==> src/rtl/tow_round_ctrl_if.sv <==
// Bundle between the round sequencer and the press latches / display logic.
// The master side is the sequencer; the slave side is the latches plus score logic.
interface tow_round_ctrl_if #(
    parameter int POS_W = 4
);
    logic                    start;
    logic                    latch_l;
    logic                    latch_r;
    logic                    clr_l;
    logic                    clr_r;
    logic                    go;
    logic signed [POS_W-1:0] pos;
    logic                    point_l;
    logic                    point_r;
    logic                    winner_l;
    logic                    winner_r;
    logic [2:0]              state;

    modport master (
        input  start, latch_l, latch_r,
        output clr_l, clr_r, go, pos, point_l, point_r, winner_l, winner_r, state
    );

    modport slave (
        output start, latch_l, latch_r,
        input  clr_l, clr_r, go, pos, point_l, point_r, winner_l, winner_r, state
    );
endinterface

==> src/rtl/tow_round_ctrl.sv <==
// Tug-of-war round sequencer and first-press arbiter; optional early-press fouls under TOW_FOUL_EN.
// Latency: one cycle from a sampled latch to the registered point pulse and pos update.
// Backpressure: none; latches are held cleared outside the open window, start is ignored mid-game.
module tow_round_ctrl #(
    parameter int GO_DELAY    = 16,
    parameter int HOLD_CYCLES = 8,
    parameter int POS_MAX     = 4,
    parameter int POS_W       = 4
) (
    input  logic             clk,
    input  logic             rst,
    tow_round_ctrl_if.master bus
);
    typedef enum logic [2:0] {
        S_IDLE  = 3'd0,
        S_CLEAR = 3'd1,
        S_WAIT  = 3'd2,
        S_GO    = 3'd3,
        S_HOLD  = 3'd4,
        S_OVER  = 3'd5
    } state_t;

    localparam int CNT_MAX = (GO_DELAY > HOLD_CYCLES) ? GO_DELAY : HOLD_CYCLES;
    localparam int CNT_W   = $clog2(CNT_MAX + 1);

    localparam logic signed [POS_W-1:0] ONE  = POS_W'(1);
    localparam logic signed [POS_W-1:0] PMAX = POS_W'(POS_MAX);
    localparam logic signed [POS_W-1:0] NMAX = POS_W'(-POS_MAX);

`ifdef TOW_FOUL_EN
    localparam logic WAIT_CLR = 1'b0;
`else
    localparam logic WAIT_CLR = 1'b1;
`endif

    state_t                  st;
    logic [CNT_W-1:0]        cnt;
    logic signed [POS_W-1:0] pos;
    logic                    clr_l, clr_r, go;
    logic                    point_l, point_r;
    logic                    winner_l, winner_r;

    always_ff @(posedge clk) begin
        if (rst) begin
            st       <= S_IDLE;
            cnt      <= '0;
            pos      <= '0;
            clr_l    <= 1'b1;
            clr_r    <= 1'b1;
            go       <= 1'b0;
            point_l  <= 1'b0;
            point_r  <= 1'b0;
            winner_l <= 1'b0;
            winner_r <= 1'b0;
        end else begin
            point_l <= 1'b0;
            point_r <= 1'b0;
            case (st)
                S_IDLE: begin
                    if (bus.start) begin
                        pos <= '0;
                        st  <= S_CLEAR;
                    end
                end
                S_CLEAR: begin
                    cnt   <= CNT_W'(GO_DELAY - 1);
                    clr_l <= WAIT_CLR;
                    clr_r <= WAIT_CLR;
                    st    <= S_WAIT;
                end
                S_WAIT: begin
`ifdef TOW_FOUL_EN
                    // An early press hands the round to the opponent; a double foul scores nothing.
                    if (bus.latch_l || bus.latch_r) begin
                        if (bus.latch_l && !bus.latch_r) begin
                            point_r <= 1'b1;
                            pos     <= pos + ONE;
                        end else if (bus.latch_r && !bus.latch_l) begin
                            point_l <= 1'b1;
                            pos     <= pos - ONE;
                        end
                        cnt   <= CNT_W'(HOLD_CYCLES - 1);
                        clr_l <= 1'b1;
                        clr_r <= 1'b1;
                        st    <= S_HOLD;
                    end else
`endif
                    if (cnt == '0) begin
                        go    <= 1'b1;
                        clr_l <= 1'b0;
                        clr_r <= 1'b0;
                        st    <= S_GO;
                    end else begin
                        cnt <= cnt - 1'b1;
                    end
                end
                S_GO: begin
                    if (bus.latch_l || bus.latch_r) begin
                        if (bus.latch_l && !bus.latch_r) begin
                            point_l <= 1'b1;
                            pos     <= pos - ONE;
                        end else if (bus.latch_r && !bus.latch_l) begin
                            point_r <= 1'b1;
                            pos     <= pos + ONE;
                        end
                        cnt   <= CNT_W'(HOLD_CYCLES - 1);
                        go    <= 1'b0;
                        clr_l <= 1'b1;
                        clr_r <= 1'b1;
                        st    <= S_HOLD;
                    end
                end
                S_HOLD: begin
                    if (cnt == '0) begin
                        if (pos == PMAX || pos == NMAX) begin
                            winner_l <= (pos == NMAX);
                            winner_r <= (pos == PMAX);
                            st       <= S_OVER;
                        end else begin
                            st <= S_CLEAR;
                        end
                    end else begin
                        cnt <= cnt - 1'b1;
                    end
                end
                S_OVER: begin
                    if (bus.start) begin
                        pos      <= '0;
                        winner_l <= 1'b0;
                        winner_r <= 1'b0;
                        st       <= S_CLEAR;
                    end
                end
                default: st <= S_IDLE;
            endcase
        end
    end

    assign bus.state    = st;
    assign bus.pos      = pos;
    assign bus.clr_l    = clr_l;
    assign bus.clr_r    = clr_r;
    assign bus.go       = go;
    assign bus.point_l  = point_l;
    assign bus.point_r  = point_r;
    assign bus.winner_l = winner_l;
    assign bus.winner_r = winner_r;
endmodule

==> src/flat_wrapper.sv <==
// flat-port wrapper written by rule: the top's interface ports become plain ports
module tow_round_ctrl_flat 
#(
    parameter int GO_DELAY    = 16,
    parameter int HOLD_CYCLES = 8,
    parameter int POS_MAX     = 4,
    parameter int POS_W       = 4
)
  (clk, rst, bus_start, bus_latch_l, bus_latch_r, bus_clr_l, bus_clr_r, bus_go, bus_pos, bus_point_l, bus_point_r, bus_winner_l, bus_winner_r, bus_state);
  tow_round_ctrl_if #(.POS_W(POS_W)) bus_i ();
  input  logic clk;
  input  logic rst;
  input wire logic [$bits(bus_i.start)-1:0] bus_start;
  input wire logic [$bits(bus_i.latch_l)-1:0] bus_latch_l;
  input wire logic [$bits(bus_i.latch_r)-1:0] bus_latch_r;
  output wire logic [$bits(bus_i.clr_l)-1:0] bus_clr_l;
  output wire logic [$bits(bus_i.clr_r)-1:0] bus_clr_r;
  output wire logic [$bits(bus_i.go)-1:0] bus_go;
  output wire logic [$bits(bus_i.pos)-1:0] bus_pos;
  output wire logic [$bits(bus_i.point_l)-1:0] bus_point_l;
  output wire logic [$bits(bus_i.point_r)-1:0] bus_point_r;
  output wire logic [$bits(bus_i.winner_l)-1:0] bus_winner_l;
  output wire logic [$bits(bus_i.winner_r)-1:0] bus_winner_r;
  output wire logic [$bits(bus_i.state)-1:0] bus_state;
  assign bus_i.start = bus_start;
  assign bus_i.latch_l = bus_latch_l;
  assign bus_i.latch_r = bus_latch_r;
  assign bus_clr_l = bus_i.clr_l;
  assign bus_clr_r = bus_i.clr_r;
  assign bus_go = bus_i.go;
  assign bus_pos = bus_i.pos;
  assign bus_point_l = bus_i.point_l;
  assign bus_point_r = bus_i.point_r;
  assign bus_winner_l = bus_i.winner_l;
  assign bus_winner_r = bus_i.winner_r;
  assign bus_state = bus_i.state;
  tow_round_ctrl #(.GO_DELAY(GO_DELAY), .HOLD_CYCLES(HOLD_CYCLES), .POS_MAX(POS_MAX), .POS_W(POS_W)) u_core (.clk(clk), .rst(rst), .bus(bus_i));
endmodule
==> config.mk <==
export PLATFORM = asap7
export DESIGN_NAME = tow_round_ctrl_flat
export DESIGN_NICKNAME = d
export VERILOG_FILES = /design/src/rtl/tow_round_ctrl_if.sv /design/src/rtl/tow_round_ctrl.sv /design/src/flat_wrapper.sv
export SDC_FILE = /design/constraint.sdc
export NUM_CORES = 1
export LEC_CHECK = 0
export ABC_AREA = 0
export BUFFER_PORTS_ARGS = -buffer_cell BUFx4_ASAP7_75t_R
export CAP_MARGIN = 30
export CORE_MARGIN = 0.5
export CORE_UTILIZATION = 45
export CORNER = BC
export CTS_CLUSTER_SIZE = 24
export DETAILED_ROUTE_END_ITERATION = 6
export PLACE_DENSITY_LB_ADDON = 0.3
export SETUP_SLACK_MARGIN = 40.0
export SKIP_CTS_REPAIR_TIMING = 1
export SLEW_MARGIN = 5
export SYNTH_ARGS = -nofsm -noshare
export SYNTH_HDL_FRONTEND = slang
export SYNTH_SLANG_ARGS = --single-unit
==> constraint.sdc <==
# times in ps, capacitances in fF
create_clock -name clk -period 220 [get_ports clk]
set_input_delay 33 -clock clk [delete_from_list [all_inputs] [get_ports clk]]
set_output_delay 33 -clock clk [all_outputs]
set_load 10 [all_outputs]
# ---- After elaboration in Yosys (flattened, before gate mapping)
# Index checks and enable logic that the tools add are counted.
dict set report classes {
  n_mul 0
  n_eq_ne 15
  order_cmp 0
  reduce_logical 23
  shift 0
  bitwise 2
  add_sub_neg 3
  muxes 29
  div 0
}
# op count
set op_table {}
lappend op_table {{4-bit 2-to-1 mux} 4}
lappend op_table {{3-bit 2-to-1 mux} 5}
lappend op_table {{3-bit one-hot mux with 5 select lines} 1}
lappend op_table {{5-bit one-hot mux with 3 select lines} 1}
lappend op_table {{4-bit AND reduction} 3}
lappend op_table {{1-bit 2-to-1 mux} 11}
lappend op_table {{5-bit 2-to-1 mux} 2}
lappend op_table {{2-bit by 1-bit != test with 1-bit output (second input constant)} 5}
lappend op_table {{3-bit AND reduction} 3}
lappend op_table {{4-bit one-hot mux with 2 select lines} 1}
lappend op_table {{3-bit by 2-bit equality test with 1-bit output (second input constant)} 2}
lappend op_table {{3-bit equality test (second input constant)} 2}
lappend op_table {{1-bit one-hot mux with 2 select lines} 3}
lappend op_table {{2-bit nonzero test} 3}
lappend op_table {{3-bit nonzero test} 2}
lappend op_table {{5-bit zero test} 1}
lappend op_table {{5-bit by 1-bit subtractor with 5-bit output (second input constant)} 1}
lappend op_table {{4-bit by 2-bit adder with 4-bit output (second input constant)} 1}
lappend op_table {{4-bit by 3-bit equality test with 1-bit output (second input constant)} 1}
lappend op_table {{4-bit equality test (second input constant)} 1}
lappend op_table {{2-bit != test (second input constant)} 2}
lappend op_table {{2-bit OR reduction} 2}
lappend op_table {{4-bit OR reduction} 1}
lappend op_table {{4-bit by 2-bit subtractor with 4-bit output (second input constant)} 1}
lappend op_table {{9 further kinds} 13}
dict set report word_totals {
  memories 0
  inputBits 5
  latch_bits 0
  regBits 18
  romBits 0
  ramBits 0
  elab_cells 81
}

# ---- Logic depth before layout (Yosys ltp)
dict set report depth {
  ltp_word 6
  mapped_depth 9
  depth_no_buf 8
}

# ---- Worst setup path before layout
# No wires, ideal clock.
dict set report synth_path {
  path_type {register -> register}
  from {register u_core.pos[2] (netlist: u_core.bus.pos[2])}
  to {register u_core.winner_l (netlist: u_core.bus.winner_l)}
  setup_time_ps 15.0
  stages_incl_launch_ff 6
  path_buffers 0
  period_less_slack_ps 191.6
  required_time_ps 205.0
  t_arrival_ps 176.6
  setup_slack_ps 28.4
  path_cell_list {DFFHQNx1 INVx1 AND5x2 OA211x2 AND4x1 AO21x2}
}
dict set report synth_via {
  elab_chain_cells 4
  elab_cells_between_ends 8
  classes_between {eq/ne (3); mux (3); reduce/logical (2)}
}
# item line
set synth_lines {}
lappend synth_lines {{start: declaration} tow_round_ctrl.sv:38} ;# logic signed [POS_W-1:0] pos;
lappend synth_lines {{start signal: assignment} tow_round_ctrl.sv:101} ;# pos <= pos - ONE;
lappend synth_lines {{start signal: assignment} tow_round_ctrl.sv:104} ;# pos <= pos + ONE;
lappend synth_lines {{4-bit by 3-bit equality test with 1-bit output or 4-bit equality test (tied branches)} {tow_round_ctrl.sv:115, tow_round_ctrl.sv:116}}
lappend synth_lines {{1-bit 2-to-1 mux or 1-bit logical OR (tied branches)} tow_round_ctrl.sv:115} ;# if (pos == PMAX || pos == NMAX) begin
lappend synth_lines {{1-bit 2-to-1 mux or 2-bit by 1-bit != test with 1-bit output (tied branches)} --}
lappend synth_lines {{1-bit one-hot mux with 2 select lines or 4-bit AND reduction (tied branches)} --}
lappend synth_lines {{end signal: assignment} tow_round_ctrl.sv:116} ;# winner_l <= (pos == NMAX);
lappend synth_lines {{end: declaration} tow_round_ctrl.sv:41} ;# logic winner_l, winner_r;
# Parallel ways exist; a longest one is shown, timed or not. The select of a mux whose other input is x is not followed.
# A chain may end at the register's enable or synchronous reset.

# ---- Final worst setup path
dict set report layout_path {
  from {register u_core.st[2] (netlist: u_core.bus.state[2])}
  to {output port bus_state[2]}
}
# item line
set layout_rtl {}
lappend layout_rtl {{start: declaration} tow_round_ctrl.sv:36} ;# state_t st;
lappend layout_rtl {{start signal: assignment} tow_round_ctrl.sv:45} ;# st <= S_IDLE;
lappend layout_rtl {{start signal: assignment} tow_round_ctrl.sv:62} ;# st <= S_CLEAR;
lappend layout_rtl {{start signal: assignment} tow_round_ctrl.sv:69} ;# st <= S_WAIT;
lappend layout_rtl {{end: declaration} flat_wrapper.sv:24} ;# output wire logic [$bits(bus_i.state)-1:0] bus_state;
# No word-level cell between the ends.

==> metrics.cfg <==
[critical_path]
arrival_ps = 147
cp.required_ps = 187
path_max_fanout = 9
critPathLaunchType = flop
cp-end-kind = primary output
criticalPathCategory = flop to primary output
rr_worst_depth = 5

[synthesis]
netlist_top_cells_area = DFFHQNx1, INVx1, NAND2x1
synth_ff_type = DFFHQNx1
synth_most_common_cell = INVx1
async_flop_share_pct = 0
avgSynthCellArea_sq_um = 0.122
syn-cell-area_sq_um = 17.8
synth_nets = 152
synth_commonest_cells = INVx1, DFFHQNx1, NAND2x1, NOR2x1, OR3x1
synth_cells = 146
ys_ff_latch = 18
yosysWarnings = 1
synth_cell_types = 34
yosysSeqAreaShare_pct = 29.5
yosys.area.top_type = DFFHQNx1
netlist.area_leader.share_pct = 29.5

[pwr]
powerDensity_nw_per_um2 = 36100
ir_worst_vdd_uv = 8780
p_leak_nw = 15.3

[grt]
grt_max_degree = 12
grt_pass1_wl_um = 503
overflow = 0
grt_pass1_vias = 1152
grtUsageTotal_pct = 7.53

[clock_network]
clk_pin_slew_ps = 25
cts_tree = built
clock-sinks = 18
ctsLongestPathBuffers = 2
clkLatencyLatePin_ps = 33
cts_root_buf = BUFx2
htreeDepth = 1
numCtsBuffers = 3

[sta]
tns_ps = 0
max_freq_mhz = 5560
period_needed_ps = 180
slew_viol_final = 0
rsz0062_at_grt = true
tightest_slew_ps = 57.7
final_hold_viol_count = 0
finalCritPeriodShare_pct = 81.8
fin_skew_ps = 2.61
setup_viol_count_final = 0
worst_slew_margin_rel_pct = 82.0

[detailed_routing]
drt_first_pass_iters = 2
drcViolationCount = 0
postRouteWirelength_um = 323
routedWlPerCell_um = 1.46
ant_nets = 0
detail_route.iter0.violations = 34
vias = 1358
via_per_inst = 6.14

[layout]
stdcell_area_sq_um = 22.0
nNetsFinal = 182
diodes = 0
drive_gt1_share_pct = 44.6
area_growth_syn_to_layout_pct = 23.4

[floorplanning]
die_h_um = 7.29
num_rows = 23
coreArea_sq_um = 38.6
io_pins = 19
start_util_pct = 46.2
dieWidth_um = 7.29
die_area_sq_um = 53.1

[placed_design]
post_dp_cell_area_sq_um = 20.3
hpwl_um = 241
io_buffers = 18
place_congestion = 0.472

[job]
cap_violations = 0

[worst_hold_path]
hold_path_class = input pin to flop
holdPathStages = 2

[outcome]
run_status = complete, no violations

-- final timing paths --
check | end | from | slack, ps
max reg2reg | u_core.bus.winner_l | u_core.cnt[0] | 43
max | bus_state[2] | u_core.bus.state[2] | 40
min reg2reg | u_core.cnt[4] | u_core.cnt[4] | 40
min | u_core.cnt[3] | rst | 17
-- per-stage QoR --
stage	power [mW]	std cells	worst slack [ps]	utilization [%]	hold slack, ps
final	0.793	221	40.1	57.0	16.5
after global routing	0.816	221	37.1	57.0	16.7
after CTS	0.735	208	23.9	53.5	16.6
after detailed placement	0.669	204	31.2	52.6	39.5
after global placement	0.666	204	33.7	52.6	38.8
after floorplan	0.628	146	43.5	-	36.9
-- cell usage in the layout, fill, tap and decap left out, drive strengths merged, types with 4 or more instances in the layout --
cell    netlist  routed
OR3          11      11
OA21          5       5
OR4           6       6
AND4          8       8
AND3          7       7
AND2          5       5
NOR2         10      10
BUF           9      38
NAND2        10      10
OA211         4       4
AO21         10      10
INV          23      23
DFFHQN       18      18
XNOR2         5       5
-- power breakdown --
group	internal, mW	switching, mW	leakage, nW
Clock	0.0295	0.0408	0.217
Combinational	0.247	0.255	11.9
Sequential	0.181	0.0398	3.15
-- logic make-up (layout without fill, tap and decap cells) --
family | after synthesis | count (layout) | synth area share [%]
XOR/XNOR | 6 | 6 | 5.49
buffers and inverters | 32 | 61 | 11.5
AND/OR/NAND/NOR | 62 | 62 | 35.1
adder cells (fa/ha/maj) | 1 | 1 | 1.15
AO/OA/AOI/OAI | 27 | 27 | 17.3
flip-flops | 18 | 18 | 29.5
-- state kept, by name, indices dropped and copies added (netlist names) --
register,count
u_core.bus.go,1
u_core.bus.pos,4
u_core.bus.state,3
u_core.cnt,5
u_core.bus.clr_l,1
u_core.bus.winner_r,1
u_core.bus.point_r,1
u_core.bus.point_l,1
u_core.bus.winner_l,1
-- final cells by class --
class | instances | area, sq um
flip-flops and latches | 18 | 5.34
well taps | 46 | 1.34
inverters | 23 | 1.08
clock buffers | 4 | 0.335
multi-input cells | 96 | 10.5
fillers | 208 | 16.6
repair buffers | 34 | 3.37
-- critical path: stages (launching register included) --
cell,delay (ps)
DFFHQNx2,55
BUFx6f,21
INVx3,12
BUFx4f,21
-- metal layers --
layer / vias up / wire (um) / global-route usage (%)
M1: 554 / - / -
M2: 729 / 128 / 18.5
M3: 64 / 166 / 15.1
M4: 11 / 24 / 1.56
M5: 0 / 4 / 1.48
M6: 0 / 0 / 0
M7: - / 0 / 0
(Power assumes the default switching activity.)
